--- config.mk ---
export PLATFORM = asap7
export DESIGN_NAME = alu_issue
export DESIGN_NICKNAME = d
export VERILOG_FILES = /design/src/rtl/alu_issue.sv
export SDC_FILE = /design/constraint.sdc
export NUM_CORES = 1
export LEC_CHECK = 0
export BUFFER_PORTS_ARGS = -buffer_cell BUFx4_ASAP7_75t_R
export CORE_UTILIZATION = 45
export CORNER = TC
export CTS_BUF_LIST = BUFx8_ASAP7_75t_R
export DETAILED_ROUTE_END_ITERATION = 7
export PLACE_DENSITY = 0.75
export REMOVE_ABC_BUFFERS = 1
export SETUP_SLACK_MARGIN = 20.0
export SLEW_MARGIN = 20
export SYNTH_ARGS = -nofsm -noshare
export SYNTH_HDL_FRONTEND = slang
export SYNTH_SLANG_ARGS = --single-unit
export TNS_END_PERCENT = 5
--- constraint.sdc ---
# times in ps, capacitances in fF
create_clock -name clk -period 990 [get_ports clk]
set_input_delay 297 -clock clk [delete_from_list [all_inputs] [get_ports clk]]
set_output_delay 297 -clock clk [all_outputs]
set_load 10 [all_outputs]
--- src/rtl/alu_issue.sv ---
`default_nettype none
// ============================================================================
// Module      : alu_issue
// Description : RV32I decode/issue stage. Turns OP, OP-IMM, LUI and AUIPC
//               instructions into registered ALU operation and operands, with
//               operand forwarding from the ALU and writeback stages.
// Revision    : 1.0 - initial release
// ============================================================================
module alu_issue #(
  parameter int XLEN = 32
) (
  input  logic            clk,
  input  logic            rst_n,
  input  logic            halt,
  input  logic            instr_valid,
  input  logic [31:0]     instr,
  input  logic [XLEN-1:0] pc,
  output logic [4:0]      rs1_addr,
  output logic [4:0]      rs2_addr,
  input  logic [XLEN-1:0] rs1_data,
  input  logic [XLEN-1:0] rs2_data,
  input  logic [XLEN-1:0] alu_fwd_data,
  input  logic            wb_we,
  input  logic [4:0]      wb_rd,
  input  logic [XLEN-1:0] wb_data,
  output logic [3:0]      op_val,
  output logic            signed_unsigned_n,
  output logic [XLEN-1:0] operand_a,
  output logic [XLEN-1:0] operand_b,
  output logic [4:0]      rd_addr,
  output logic            rd_we,
  output logic            illegal_instr
);

  localparam logic [6:0] OPC_OP     = 7'b0110011;
  localparam logic [6:0] OPC_OP_IMM = 7'b0010011;
  localparam logic [6:0] OPC_LUI    = 7'b0110111;
  localparam logic [6:0] OPC_AUIPC  = 7'b0010111;

  localparam logic [6:0] F7_BASE    = 7'b0000000;
  localparam logic [6:0] F7_ALT     = 7'b0100000;

  localparam logic [3:0] ALU_NOP    = 4'b0000;
  localparam logic [3:0] ALU_ADD    = 4'b0001;
  localparam logic [3:0] ALU_SUB    = 4'b0010;
  localparam logic [3:0] ALU_SLT    = 4'b0011;
  localparam logic [3:0] ALU_SLTU   = 4'b1011;
  localparam logic [3:0] ALU_AND    = 4'b0100;
  localparam logic [3:0] ALU_OR     = 4'b0101;
  localparam logic [3:0] ALU_XOR    = 4'b0110;
  localparam logic [3:0] ALU_SLL    = 4'b0111;
  localparam logic [3:0] ALU_SRL    = 4'b1000;
  localparam logic [3:0] ALU_SRA    = 4'b1001;

  // Instruction fields
  logic [6:0]      w_opcode;
  logic [2:0]      w_funct3;
  logic [6:0]      w_funct7;
  logic [4:0]      w_rd;
  logic [XLEN-1:0] w_imm_i;
  logic [XLEN-1:0] w_imm_u;
  logic [XLEN-1:0] w_shamt_i;

  // Resolved operands and decode results
  logic [XLEN-1:0] w_rs1_val;
  logic [XLEN-1:0] w_rs2_val;
  logic [XLEN-1:0] w_shamt_r;
  logic [3:0]      w_op;
  logic            w_signed;
  logic [XLEN-1:0] w_opa;
  logic [XLEN-1:0] w_opb;
  logic            w_legal;

  // ALU-stage entry
  logic [3:0]      r_op;
  logic            r_signed;
  logic [XLEN-1:0] r_opa;
  logic [XLEN-1:0] r_opb;
  logic [4:0]      r_rd;
  logic            r_rd_we;
  logic            r_illegal;

  assign w_opcode  = instr[6:0];
  assign w_rd      = instr[11:7];
  assign w_funct3  = instr[14:12];
  assign w_funct7  = instr[31:25];
  assign rs1_addr  = instr[19:15];
  assign rs2_addr  = instr[24:20];

  assign w_imm_i   = {{(XLEN-12){instr[31]}}, instr[31:20]};
  assign w_imm_u   = {instr[31:12], 12'b0};
  assign w_shamt_i = {{(XLEN-5){1'b0}}, instr[24:20]};

  // Forwarding priority: x0, then the ALU-stage entry, then writeback, then RF.
  function automatic logic [XLEN-1:0] f_resolve(
    input logic [4:0]      rs,
    input logic [XLEN-1:0] rf_val,
    input logic            alu_we,
    input logic [4:0]      alu_rd,
    input logic [XLEN-1:0] alu_val,
    input logic            wbk_we,
    input logic [4:0]      wbk_rd,
    input logic [XLEN-1:0] wbk_val
  );
    logic [XLEN-1:0] v;
    if (rs == 5'd0)
      v = '0;
    else if (alu_we && (alu_rd == rs))
      v = alu_val;
    else if (wbk_we && (wbk_rd == rs))
      v = wbk_val;
    else
      v = rf_val;
    return v;
  endfunction

  assign w_rs1_val = f_resolve(rs1_addr, rs1_data, r_rd_we, r_rd, alu_fwd_data,
                               wb_we, wb_rd, wb_data);
  assign w_rs2_val = f_resolve(rs2_addr, rs2_data, r_rd_we, r_rd, alu_fwd_data,
                               wb_we, wb_rd, wb_data);
  assign w_shamt_r = {{(XLEN-5){1'b0}}, w_rs2_val[4:0]};

  always_comb begin
    w_op     = ALU_NOP;
    w_signed = 1'b0;
    w_opa    = '0;
    w_opb    = '0;
    w_legal  = 1'b0;
    case (w_opcode)
      OPC_OP: begin
        w_opa = w_rs1_val;
        w_opb = w_rs2_val;
        if (w_funct7 == F7_BASE) begin
          w_legal = 1'b1;
          case (w_funct3)
            3'b000: w_op = ALU_ADD;
            3'b001: begin w_op = ALU_SLL; w_opb = w_shamt_r; end
            3'b010: begin w_op = ALU_SLT; w_signed = 1'b1; end
            3'b011: w_op = ALU_SLTU;
            3'b100: w_op = ALU_XOR;
            3'b101: begin w_op = ALU_SRL; w_opb = w_shamt_r; end
            3'b110: w_op = ALU_OR;
            default: w_op = ALU_AND;
          endcase
        end else if (w_funct7 == F7_ALT) begin
          if (w_funct3 == 3'b000) begin
            w_legal = 1'b1;
            w_op    = ALU_SUB;
          end else if (w_funct3 == 3'b101) begin
            w_legal  = 1'b1;
            w_op     = ALU_SRA;
            w_signed = 1'b1;
            w_opb    = w_shamt_r;
          end
        end
      end
      OPC_OP_IMM: begin
        w_opa   = w_rs1_val;
        w_opb   = w_imm_i;
        w_legal = 1'b1;
        case (w_funct3)
          3'b000: w_op = ALU_ADD;
          3'b010: begin w_op = ALU_SLT; w_signed = 1'b1; end
          3'b011: w_op = ALU_SLTU;
          3'b100: w_op = ALU_XOR;
          3'b110: w_op = ALU_OR;
          3'b111: w_op = ALU_AND;
          3'b001: begin
            w_op    = ALU_SLL;
            w_opb   = w_shamt_i;
            w_legal = (w_funct7 == F7_BASE);
          end
          default: begin
            // funct3 101: the funct7 field picks logical vs arithmetic shift
            w_opb = w_shamt_i;
            if (w_funct7 == F7_BASE) begin
              w_op = ALU_SRL;
            end else if (w_funct7 == F7_ALT) begin
              w_op     = ALU_SRA;
              w_signed = 1'b1;
            end else begin
              w_legal = 1'b0;
            end
          end
        endcase
      end
      OPC_LUI: begin
        w_legal = 1'b1;
        w_op    = ALU_ADD;
        w_opb   = w_imm_u;
      end
      OPC_AUIPC: begin
        w_legal = 1'b1;
        w_op    = ALU_ADD;
        w_opa   = pc;
        w_opb   = w_imm_u;
      end
      default: w_legal = 1'b0;
    endcase
  end

  // Halt freezes the whole entry, so a pending illegal flag is held, not re-pulsed.
  always_ff @(posedge clk) begin
    if (!rst_n) begin
      r_op      <= ALU_NOP;
      r_signed  <= 1'b0;
      r_opa     <= '0;
      r_opb     <= '0;
      r_rd      <= 5'd0;
      r_rd_we   <= 1'b0;
      r_illegal <= 1'b0;
    end else if (!halt) begin
      if (instr_valid && w_legal) begin
        r_op      <= w_op;
        r_signed  <= w_signed;
        r_opa     <= w_opa;
        r_opb     <= w_opb;
        r_rd      <= w_rd;
        r_rd_we   <= 1'b1;
        r_illegal <= 1'b0;
      end else begin
        r_op      <= ALU_NOP;
        r_signed  <= 1'b0;
        r_opa     <= '0;
        r_opb     <= '0;
        r_rd      <= 5'd0;
        r_rd_we   <= 1'b0;
        r_illegal <= instr_valid;
      end
    end
  end

  assign op_val            = r_op;
  assign signed_unsigned_n = r_signed;
  assign operand_a         = r_opa;
  assign operand_b         = r_opb;
  assign rd_addr           = r_rd;
  assign rd_we             = r_rd_we;
  assign illegal_instr     = r_illegal;

endmodule
`default_nettype wire

==> key figures, run 1 <==
Worst setup path
  • Reg-to-Reg Start: rd_addr[4]
  • Max stage delay on crit path: 41 ps
  • Flop2flop setup slack: around 600 ps
  • Slowest CP cell: BUFx4
  • CP delay by family, top: buffers and inverters
  • Worst-path cell chain: BUFx4 -> BUFx4
  • Critical Path Fanout Max: 9
  • WP data arrival: between 300 and 400 ps
  • Worst path buffer plus inverter count: 2
  • Worst endpoint required time: 693 ps
  • Reg-to-reg endpoint: operand_b[22]
  • Crit end category: output port
  • WS Path Type: in -> out
  • FF-to-FF path depth: 6
  • Worst setup SP type: primary input
  • Cell mode on critical path: BUFx4

Worst hold path
  • Hold Crit Class: reg -> reg
  • Hold EP: illegal_instr
  • Hold Path Depth: 3
  • Hold_sp: illegal_instr

Timing
  • Final Critical Period: about 670 ps
  • Final Cycle Share: between 60 and 70%
  • Fin Hold WS: ~66 ps
  • RSZ-0062 raised after global routing: false
  • Highest Clock Rate: 1500 MHz
  • Slew Limit Headroom: between 20% and 30%
  • Setup TNS: 0 ps
  • Worst Skew: between 3 and 4 ps
  • Final setup fails: 0
  • Final Worst Setup Slack: approximately 320 ps
  • Max-slew violation count: 0
  • Final Hold Vio Count: 0
  • Worst-margin pin slew: 242.0 ps

GRT
  • M3 Use GR: 26.35%
  • Number of global-route vias before repair: approximately 8k
  • GRT Util Overall: about 14%
  • Remaining Overflow, GRT: 0
  • GR Layer Usage M2: a little under a third
  • GRT busiest layer: M2
  • Global-route wire length before repair: between 4 and 5 mm
  • Largest net degree at the start of global routing: ~80
  • GR Util M4: approximately 7.3%

Floorplan
  • Cell Rows: 52
  • Chip Width: 16.19 um
  • Chip height: roughly 16 um
  • # IOs: 288
  • Initial Util: 45.65%
  • Full die area: about 260 sq um
  • Core area: 198.6 sq um

Detailed routing
  • DRT antenna net count: 0
  • Routed vias: around 9.1k
  • DRC: 0
  • Final WL: about 3.1 mm
  • Avg Vias per Cell: 8.367
  • First drt pass iteration count: 4
  • Avg WL per Cell: roughly 2.9 um
  • DR iter-0 viols: approximately 400

Final layout
  • Fill cells: 1135
  • # diodes: 0
  • Final nets: approximately 1.2k
  • Ratio of cells with drive above 1 in the final layout: between 50% and 60%
  • Non-filler cells, final: 1093
  • Synth-to-Final Area Change: 30.99%

Logic synthesis
  • Avg Synthesized Cell Area: between 0.1 and 0.15 sq um
  • Mapped Cells: 772
  • Top cells by area, synth: DFFHQNx1 24%, AO221x1 15%, OA211x2 13%, AND2x2 7.9%, BUFx2 6.8%
  • Ys async rst share: 0%
  • Post-Syn Area: 90.67 sq um
  • Register bit total from synthesis: 76
  • Ys flop type: DFFHQNx1
  • Largest area contributor in the netlist: DFFHQNx1
  • Synth cell types: 33
  • Most instantiated cells after synthesis: 101 x OA211x2, 93 x AO221x1, 90 x INVx1, 84 x BUFx2, 82 x AND2x2
  • Yosys Warn Count: 1
  • Top-count cell post-synth: OA211x2
  • Yosys top cell area share: between 20% and 30%
  • Sequential area share after synthesis: roughly 24%

Placement
  • Placed cells: approximately 1.1k
  • DP HPWL: 2.086 mm
  • Number of buffers added on ports: ~290
  • Placer congestion estimate: between 0.5 and 0.6
  • Pre-CTS setup slack: around 270 ps

Clock network
  • H-tree levels: 3
  • Clk buf depth: 2
  • CTS sink cnt: 76
  • Setup bufs post-CTS: 0
  • CTS root buf: BUFx8
  • Hold Buf Count CTS: 0
  • Worst-Skew Late Latency: roughly 55 ps
  • TritonCTS buffer count: 9
  • TritonCTS clock tree: built
  • Post-cts sizing count: 0
  • Clock transition at path regs: roughly 18 ps

Job
  • Max Cap Viol: 0

Power
  • Pwr per Cell Area: roughly 1900 mW/mm^2
  • Leakage: between 100 and 150 nW
  • VDD IR max: 0.0006496 V

Outcome
  • Status: finished clean
[worst min-delay path, cell delays in order (launching register included)]
cell and delay, ps:
DFFHQNx1 49, INVx1 10, NAND2x1 11, AOI21x1 9
[kinds of logic (layout without fill, tap and decap cells)]
kind of cell | Yosys count | after routing | synth area share, %
compound gates | 342 | 342 | 44.51
buf+inv | 182 | 399 | 12.16
simple gates | 152 | 152 | 15.36
xor+xnor | 20 | 20 | 3.538
flops | 76 | 76 | 24.44
[report_power, final]
group	leakage (nW)	switching, W	total [W]	internal, W
Sequential	16.6	0.0000000409	0.0000911	0.0000910
Clock	2.93	0.0000359	0.0000751	0.0000392
Combinational	110	0.0000242	0.0000556	0.0000313
Total	129	0.0000601	0.000222	0.000162
[worst max path at each step]
stage | start | end | slack, ps | depth (start not counted)
CTS | instr[24] | rs2_addr[4] | 324 | 2
global placement | instr[0] | operand_a[17] | 274 | 8
detailed placement | instr[0] | operand_a[3] | 272 | 8
floorplan | wb_rd[3] | operand_a[18] | 364 | 6
finish | instr[24] | rs2_addr[4] | 323 | 2
global route | instr[1] | operand_a[15] | 320 | 8
[metal layers]
metal | wire (um) | part of all wire, % | up-vias
M5 | 130 | 4.2 | 0
M1 | - | - | 3311
M4 | 556 | 18 | 158
M2 | 1055 | 34 | 4805
M3 | 1382 | 44 | 871
M7 | 0 | 0 | -
M6 | 0 | 0 | 0
[through the flow]
step           total power, W  utilization [%]  instance area, sq um
6_report            0.0002217            59.79                 118.8
4_1_cts             0.0002218            59.64                 118.5
2_1_floorplan       0.0001143                -                 83.65
3_3_place_gp        0.0001492            58.51                 116.2
5_1_grt             0.0002264            59.79                 118.8
3_5_place_dp        0.0001493            58.51                 116.2
[state kept, by name (all words and copies together), names as in the netlist]
name               cells
rd_addr                5
op_val                 4
illegal_instr          1
rd_we                  1
operand_a             32
signed_unsigned_n      1
operand_b             32
[cells in the final DEF, fill, tap and decap left out]
master and instances:
AND2x2 82, AND3x1 36, AND4x1 6, AND5x1 4, AO21x1 61, AO221x1 93
AO22x1 5, AO32x1 14, AO33x2 1, AOI211x1 1, AOI21x1 1, AOI22x1 3
BUFx3 3, BUFx4 287, BUFx6f 2, BUFx8 11, DFFHQNx1 76, INVx1 91
INVx2 2, INVx3 3, NAND2x1 5, NAND3x1 2, NOR2x1 4, NOR3x1 2
OA211x2 101, OA21x2 58, OA22x2 1, OA31x2 1, OAI21x1 2, OR2x2 4
OR3x2 1, OR4x1 4, OR5x1 2, XNOR2x2 14, XOR2x2 6
[area by class of cell]
cell class | count | area, sq um | area share (%)
Multi-Input combinational cell | 514 | 57.49 | 48.40
Timing Repair Buffer | 292 | 29.85 | 25.13
Sequential cell | 76 | 22.16 | 18.66
Inverter | 91 | 3.995 | 3.364
Tap cell | 104 | 3.033 | 2.553
Clock buffer | 11 | 1.925 | 1.620
Clock inverter | 5 | 0.3208 | 0.2701
Power figures use the tool's default switching activity.
==> run 2: changes to the inputs <==
--- a/config.mk
+++ b/config.mk
@@ -5,12 +5,13 @@
 export SDC_FILE = /design/constraint.sdc
 export NUM_CORES = 1
 export LEC_CHECK = 0
+export ABC_AREA = 1
 export BUFFER_PORTS_ARGS = -buffer_cell BUFx4_ASAP7_75t_R
 export CORE_UTILIZATION = 45
 export CORNER = TC
 export CTS_BUF_LIST = BUFx8_ASAP7_75t_R
 export DETAILED_ROUTE_END_ITERATION = 7
-export PLACE_DENSITY = 0.75
+export PLACE_DENSITY = 0.73
 export REMOVE_ABC_BUFFERS = 1
 export SETUP_SLACK_MARGIN = 20.0
 export SLEW_MARGIN = 20
==> constraint.sdc (replaced) <==
# times in ps, capacitances in fF
create_clock -name clk -period 650 [get_ports clk]
set_input_delay 195 -clock clk [delete_from_list [all_inputs] [get_ports clk]]
set_output_delay 195 -clock clk [all_outputs]
set_load 10 [all_outputs]
==> key figures, run 2 <==
Outcome
  • Status: finished clean

Detailed routing
  • Final WL: between 3 and 4 mm
  • Avg WL per Cell: ~2.3 um
  • First drt pass iteration count: 4
  • Avg Vias per Cell: roughly 6.9
  • DRT antenna net count: 0
  • DRC: 0
  • Routed vias: ~9.4k
  • DR iter-0 viols: roughly 150

Logic synthesis
  • Ys flop type: DFFHQNx1
  • Avg Synthesized Cell Area: about 0.11 sq um
  • Largest area contributor in the netlist: DFFHQNx1
  • Register bit total from synthesis: 76
  • Ys async rst share: 0%
  • Area share of fa/ha/maj cells after synthesis: 0%
  • Top-count cell post-synth: NAND2x1
  • Top cells by area, synth: DFFHQNx1 20%, AOI21x1 16%, NAND2x1 15%, OAI21x1 14%, INVx1 5.9%
  • Simple-gate portion of the synthesized area: 31.87%
  • Xor/xnor share of the synthesized area: 3.433%
  • Yosys top cell area share: roughly a fifth
  • Compound-Gate Fraction of Synth Area: around a third
  • Sequential area share after synthesis: 19.76%
  • Synth cell types: 30
  • Post-Syn Area: roughly 110 sq um
  • Yosys Warn Count: 1
  • Mapped Cells: 1013
  • Largest family of logic cells by synthesized area: compound AO/OA/AOI/OAI gates
  • Most instantiated cells after synthesis: 194 x NAND2x1, 154 x AOI21x1, 152 x INVx1, 133 x OAI21x1, 76 x DFFHQNx1

Final layout
  • Most common cell after layout, fill and taps aside: BUFx4
  • Most frequent cells in the layout: 287 x BUFx4, 194 x NAND2x1, 154 x AOI21x1
  • Multi-input logic area: 75.90 sq um
  • # diodes: 0
  • Synth-to-Final Area Change: 26.19%
  • Ratio of cells with drive above 1 in the final layout: 31.47%
  • Final instance area: ~140 sq um
  • Area taken by flip-flops and latches: ~22 sq um
  • Final nets: 1450
  • Fill cells: around 1.4k

Power
  • VDD IR max: 0.001108 V
  • Leakage: ~140 nW
  • Pwr per Cell Area: 2422 mW/mm^2

Worst setup path
  • WS Path Type: in -> reg
  • Cell mode on critical path: AOI21x1
  • Reg-to-Reg Start: rd_addr[4]
  • Worst endpoint required time: between 600 and 700 ps
  • Slowest CP cell: BUFx3
  • Crit end category: flop
  • Worst setup SP type: primary input
  • Max stage delay on crit path: ~57 ps
  • Reg-to-reg endpoint: operand_b[30]
  • CP delay by family, top: buffers and inverters
  • Critical Path Fanout Max: 34
  • WP data arrival: 531 ps
  • Worst path buffer plus inverter count: 4
  • Worst-path cell chain: BUFx4 -> NOR2x2 -> NAND3x2 -> INVx2 -> NAND2x2 -> INVx1 -> OAI21x1 -> AOI21x1 -> BUFx3 -> NAND2x1 -> AOI21x1
  • Flop2flop setup slack: about 280 ps
  • FF-to-FF path depth: 9

Clock network
  • Clock transition at path regs: ~19 ps
  • Worst-Skew Late Latency: ~54 ps
  • Clk buf depth: 2
  • CTS root buf: BUFx8
  • TritonCTS buffer count: 9
  • H-tree levels: 3
  • Setup bufs post-CTS: 0
  • TritonCTS clock tree: built
  • CTS sink cnt: 76
  • Post-cts sizing count: 0
  • Hold Buf Count CTS: 0

Timing
  • Highest Clock Rate: approximately 2000 MHz
  • Final Hold Vio Count: 0
  • Worst-margin pin slew: ~250 ps
  • Max-slew violation count: 0
  • Fin Hold WS: approximately 66 ps
  • Setup TNS: 0 ps
  • RSZ-0062 raised after global routing: false
  • Worst Skew: a little over 3 ps
  • Final Worst Setup Slack: 161.4 ps
  • Final Critical Period: 488.6 ps
  • Final Cycle Share: around 75%
  • Final setup fails: 0
  • Slew Limit Headroom: 20.98%

Floorplan
  • Chip Width: roughly 18 um
  • Full die area: 316.3 sq um
  • # IOs: between 200 and 300
  • Cell Rows: a little under 60
  • Initial Util: 45.57%
  • Chip height: 17.79 um
  • Core area: 246.1 sq um

GRT
  • Number of global-route vias before repair: between 9k and 10k
  • GRT Util Overall: around an eighth
  • Remaining Overflow, GRT: 0
  • Global-route wire length before repair: between 4 and 5 mm
  • Largest net degree at the start of global routing: between 60 and 70

Placement
  • Area after DPL: approximately 140 sq um
  • Number of buffers added on ports: approximately 290
  • Pre-CTS setup slack: 125.9 ps
  • DP HPWL: around 2.4 mm
  • Placer congestion estimate: ~0.57

Worst hold path
  • Hold EP: operand_b[5]
  • Hold Path Depth: 3
  • Hold Crit Class: reg -> reg
  • Hold_sp: operand_b[5]

Job
  • Max Cap Viol: 0
-- run 2: cell types whose count changed in the layout (fill, tap and decap cells not counted), sizes merged, moves of 33 or more --
cell / delta
AND2: -51
AO221: -93
OAI21: +131
INV: +69
NAND3: +33
OA21: -55
AO21: -54
OA211: -101
NAND2: +192
AOI21: +153
NOR2: +51
-- run 2: worst max-delay path by stage --
stage,startpoint,to,slack [ps],cells past startpoint
after detailed placement,instr[21],operand_b[12],126,10
final,instr[31],operand_b[19],161,11
after global routing,instr[31],operand_b[19],159,11
after floorplan,instr[6],rd_we,-256,9
after CTS,instr[21],operand_b[12],180,10
after global placement,instr[21],operand_b[12],127,10
-- run 2: power by group --
group	total (W)	switching, W	leakage, nW	internal (W)
sequential	0.000139	0.0000000607	16.6	0.000139
combinational	0.0000939	0.0000482	119	0.0000456
clock	0.000110	0.0000553	2.72	0.0000548
-- run 2: logic make-up (layout without fill, tap and decap cells) --
logic type,after synthesis,count (layout)
simple gates,366,366
buf+inv,237,476
flops,76,76
compound gates,310,310
xor+xnor,24,24
-- run 2: worst register-to-register path, stage delays in order (launching register included) --
cell,delay [ps]
DFFHQNx1,65
XNOR2x2,37
NOR3x1,15
BUFx6f,35
NAND2x2,105
OAI21x1,39
NOR2x1,19
OAI21x1,13
NAND2x1,15
AOI21x1,13
-- run 2: area by class of cell --
type                       instances  area share (%)
clock inverter                     5          0.2370
sequential                        76           15.66
clock buffer                      10           1.236
inverter                         160           5.059
tap                              116           2.391
multi-input combinational        700           53.64
timing repair buffer             301           21.77
-- run 2: stage by stage --
| stage | utilization, % | instances | total power (W) |
|---|---|---|---|
| 3_3_place_gp | 56.65 | 1353 | 0.0002375 |
| 2_1_floorplan | - | 936 | 0.0001822 |
| 3_5_place_dp | 56.65 | 1353 | 0.0002379 |
| 5_1_grt | 57.50 | 1368 | 0.0003512 |
| 6_report | 57.50 | 1368 | 0.0003427 |
| 4_1_cts | 57.50 | 1368 | 0.0003441 |
-- run 2: routing by layer --
metal	vias to the layer above	wire length, um	GRT usage (%)
M7	-	0	0
M6	0	0	0
M1	3680	-	-
M5	0	298	6.998
M3	599	1405	22.35
M4	222	310	4.142
M2	4937	1128	25.48
==> run 3: changes to the inputs <==
--- a/config.mk
+++ b/config.mk
@@ -5,13 +5,13 @@
 export SDC_FILE = /design/constraint.sdc
 export NUM_CORES = 1
 export LEC_CHECK = 0
-export ABC_AREA = 1
+export ABC_AREA = 0
 export BUFFER_PORTS_ARGS = -buffer_cell BUFx4_ASAP7_75t_R
 export CORE_UTILIZATION = 45
 export CORNER = TC
 export CTS_BUF_LIST = BUFx8_ASAP7_75t_R
 export DETAILED_ROUTE_END_ITERATION = 7
-export PLACE_DENSITY = 0.73
+export PLACE_DENSITY = 0.78
 export REMOVE_ABC_BUFFERS = 1
 export SETUP_SLACK_MARGIN = 20.0
 export SLEW_MARGIN = 20
==> constraint.sdc (replaced) <==
# times in ps, capacitances in fF
create_clock -name clk -period 415 [get_ports clk]
set_input_delay 124.5 -clock clk [delete_from_list [all_inputs] [get_ports clk]]
set_output_delay 124.5 -clock clk [all_outputs]
set_load 10 [all_outputs]
==> key figures, run 3 (synthesis gave the netlist of run 1 again) <==
Clock network
  • Setup bufs post-CTS: 0
  • Worst-Skew Late Latency: roughly 55 ps
  • CTS sink cnt: 76
  • Hold Buf Count CTS: 0
  • TritonCTS buffer count: 9
  • CTS root buf: BUFx8
  • Clock transition at path regs: 18 ps
  • Post-cts sizing count: 0
  • H-tree levels: 3
  • Clk buf depth: 2
  • TritonCTS clock tree: built

Worst setup path
  • Worst setup SP type: primary input
  • Slowest CP cell: OR3x2
  • Worst endpoint required time: about 460 ps
  • WP data arrival: slightly above 400 ps
  • Max stage delay on crit path: between 60 and 70 ps
  • Worst-path cell chain: BUFx4 -> XNOR2x2 -> OR4x1 -> OR3x2 -> OA211x2 -> AO221x1 -> OA211x2
  • Cell mode on critical path: OA211x2
  • Critical Path Fanout Max: 18
  • FF-to-FF path depth: 6
  • WS Path Type: in -> reg
  • Crit end category: flop

Job
  • Max Cap Viol: 0

Placement
  • Placer congestion estimate: 0.5852
  • Number of buffers added on ports: between 200 and 300
  • DP HPWL: between 2 and 2.5 mm

Timing
  • Final Critical Period: between 300 and 400 ps
  • Final setup fails: 0
  • Slew Limit Headroom: between 30% and 40%
  • Setup TNS: 0 ps
  • Final Cycle Share: 87.70%
  • Max-slew violation count: 0
  • Highest Clock Rate: 2748 MHz
  • Worst-margin pin slew: between 200 and 250 ps
  • Worst Skew: 3.845 ps
  • RSZ-0062 raised after global routing: false
  • Final Hold Vio Count: 0

Outcome
  • Status: finished clean

Final layout
  • Ratio of cells with drive above 1 in the final layout: between 50 and 60%
  • Most common cell after layout, fill and taps aside: BUFx4
  • Final nets: about 1.2k
  • Synth-to-Final Area Change: 35.33%
  • Final Util: 61.77%
  • Most frequent cells in the layout: 287 x BUFx4, 101 x OA211x2, 93 x AO221x1
  • Fill cells: 1073
  • # diodes: 0

Detailed routing
  • DRC: 0
  • DR iter-0 viols: around 300
  • Final WL: 3.174 mm
  • DRT antenna net count: 0
  • Avg WL per Cell: roughly 2.8 um
  • Routed vias: between 9k and 10k
  • First drt pass iteration count: 5
  • Avg Vias per Cell: 8.200

GRT
  • M3 Use GR: between 20% and 30%
  • Remaining Overflow, GRT: 0
  • Number of global-route vias before repair: around 8.5k
  • Largest net degree at the start of global routing: slightly below 80
  • GRT busiest layer: M2
  • GRT Util Overall: between 10% and 20%
  • GR Util M4: approximately 6.3%
  • Global-route wire length before repair: between 4 and 5 mm
  • GR Layer Usage M2: 31.13%

Floorplan
  • Chip height: 16.19 um
  • Full die area: between 200 and 300 sq um
  • Core area: ~200 sq um
  • Initial Util: between 40 and 50%
  • Chip Width: 16.19 um
  • Cell Rows: 52
  • # IOs: 288

Power
  • VDD IR max: approximately 0.0018 V
  • Pwr per Cell Area: roughly 4200 mW/mm^2
  • Leakage: between 100 and 150 nW

Worst hold path
  • Hold Crit Class: reg -> reg
  • Hold Path Depth: 3
## run 3: cell types whose count changed in the layout (fill, tap and decap cells not counted), moves of 54 or more
cell,change
INVx1,-58
OAI21x1,-131
AOI21x1,-153
AO21x1,+54
AO221x1,+93
NAND2x1,-189
OA211x2,+101
OA21x2,+55
## run 3: worst max-delay path: cells and delay by family
| family | cells | cell delay (ps) |
|---|---|---|
| buffers and inverters | 1 | 25 |
| xor gates and xnor gates | 1 | 36 |
| AOI/OAI and AO/OA | 3 | 112 |
| and+or+nand+nor | 2 | 109 |
## run 3: path summary, 6_finish.rpt
path	endpoint	slack (ps)	startpoint
max reg2reg	operand_b[31]	66	rd_addr[3]
max	operand_b[31]	51	instr[20]
min	illegal_instr	67	illegal_instr
min reg2reg	illegal_instr	67	illegal_instr
## run 3: cell type report
cell class	instances	area (sq um)	share of cell area (%)
multi-input combinational	514	57.49	46.85
timing repair buffer	330	34.04	27.74
sequential	76	22.16	18.06
inverter	91	3.995	3.256
tap	104	3.033	2.471
clock buffer	9	1.575	1.283
clock inverter	6	0.4082	0.3327
## run 3: through the flow
stage	std cells	cell area (sq um)	worst slack, ps	hold slack, ps	power, W
floorplan	681	83.65	-38.22	108.5	0.0002726
CTS	1130	122.7	56.83	67.43	0.0005205
finish	1130	122.7	51.04	66.74	0.0005207
global placement	1115	120.7	2.656	65.75	0.0003614
detailed placement	1115	120.7	0.2142	67.19	0.0003617
global route	1130	122.7	49.19	71.14	0.0005316
## run 3: power breakdown
| group | leakage, nW | total (W) | internal (W) | switching [W] |
|---|---|---|---|---|
| clock | 2.56 | 0.000166 | 0.0000791 | 0.0000868 |
| combinational | 119 | 0.000138 | 0.0000789 | 0.0000587 |
| sequential | 16.6 | 0.000217 | 0.000217 | 0.000000103 |
| total | 138 | 0.000521 | 0.000375 | 0.000146 |
## run 3: routing by layer
metal  vias up  wire length [um]
M1        3386                 -
M3         884              1422
M5           0               160
M4         151               536
M2        4845              1056
M7           -                 0
M6           0                 0
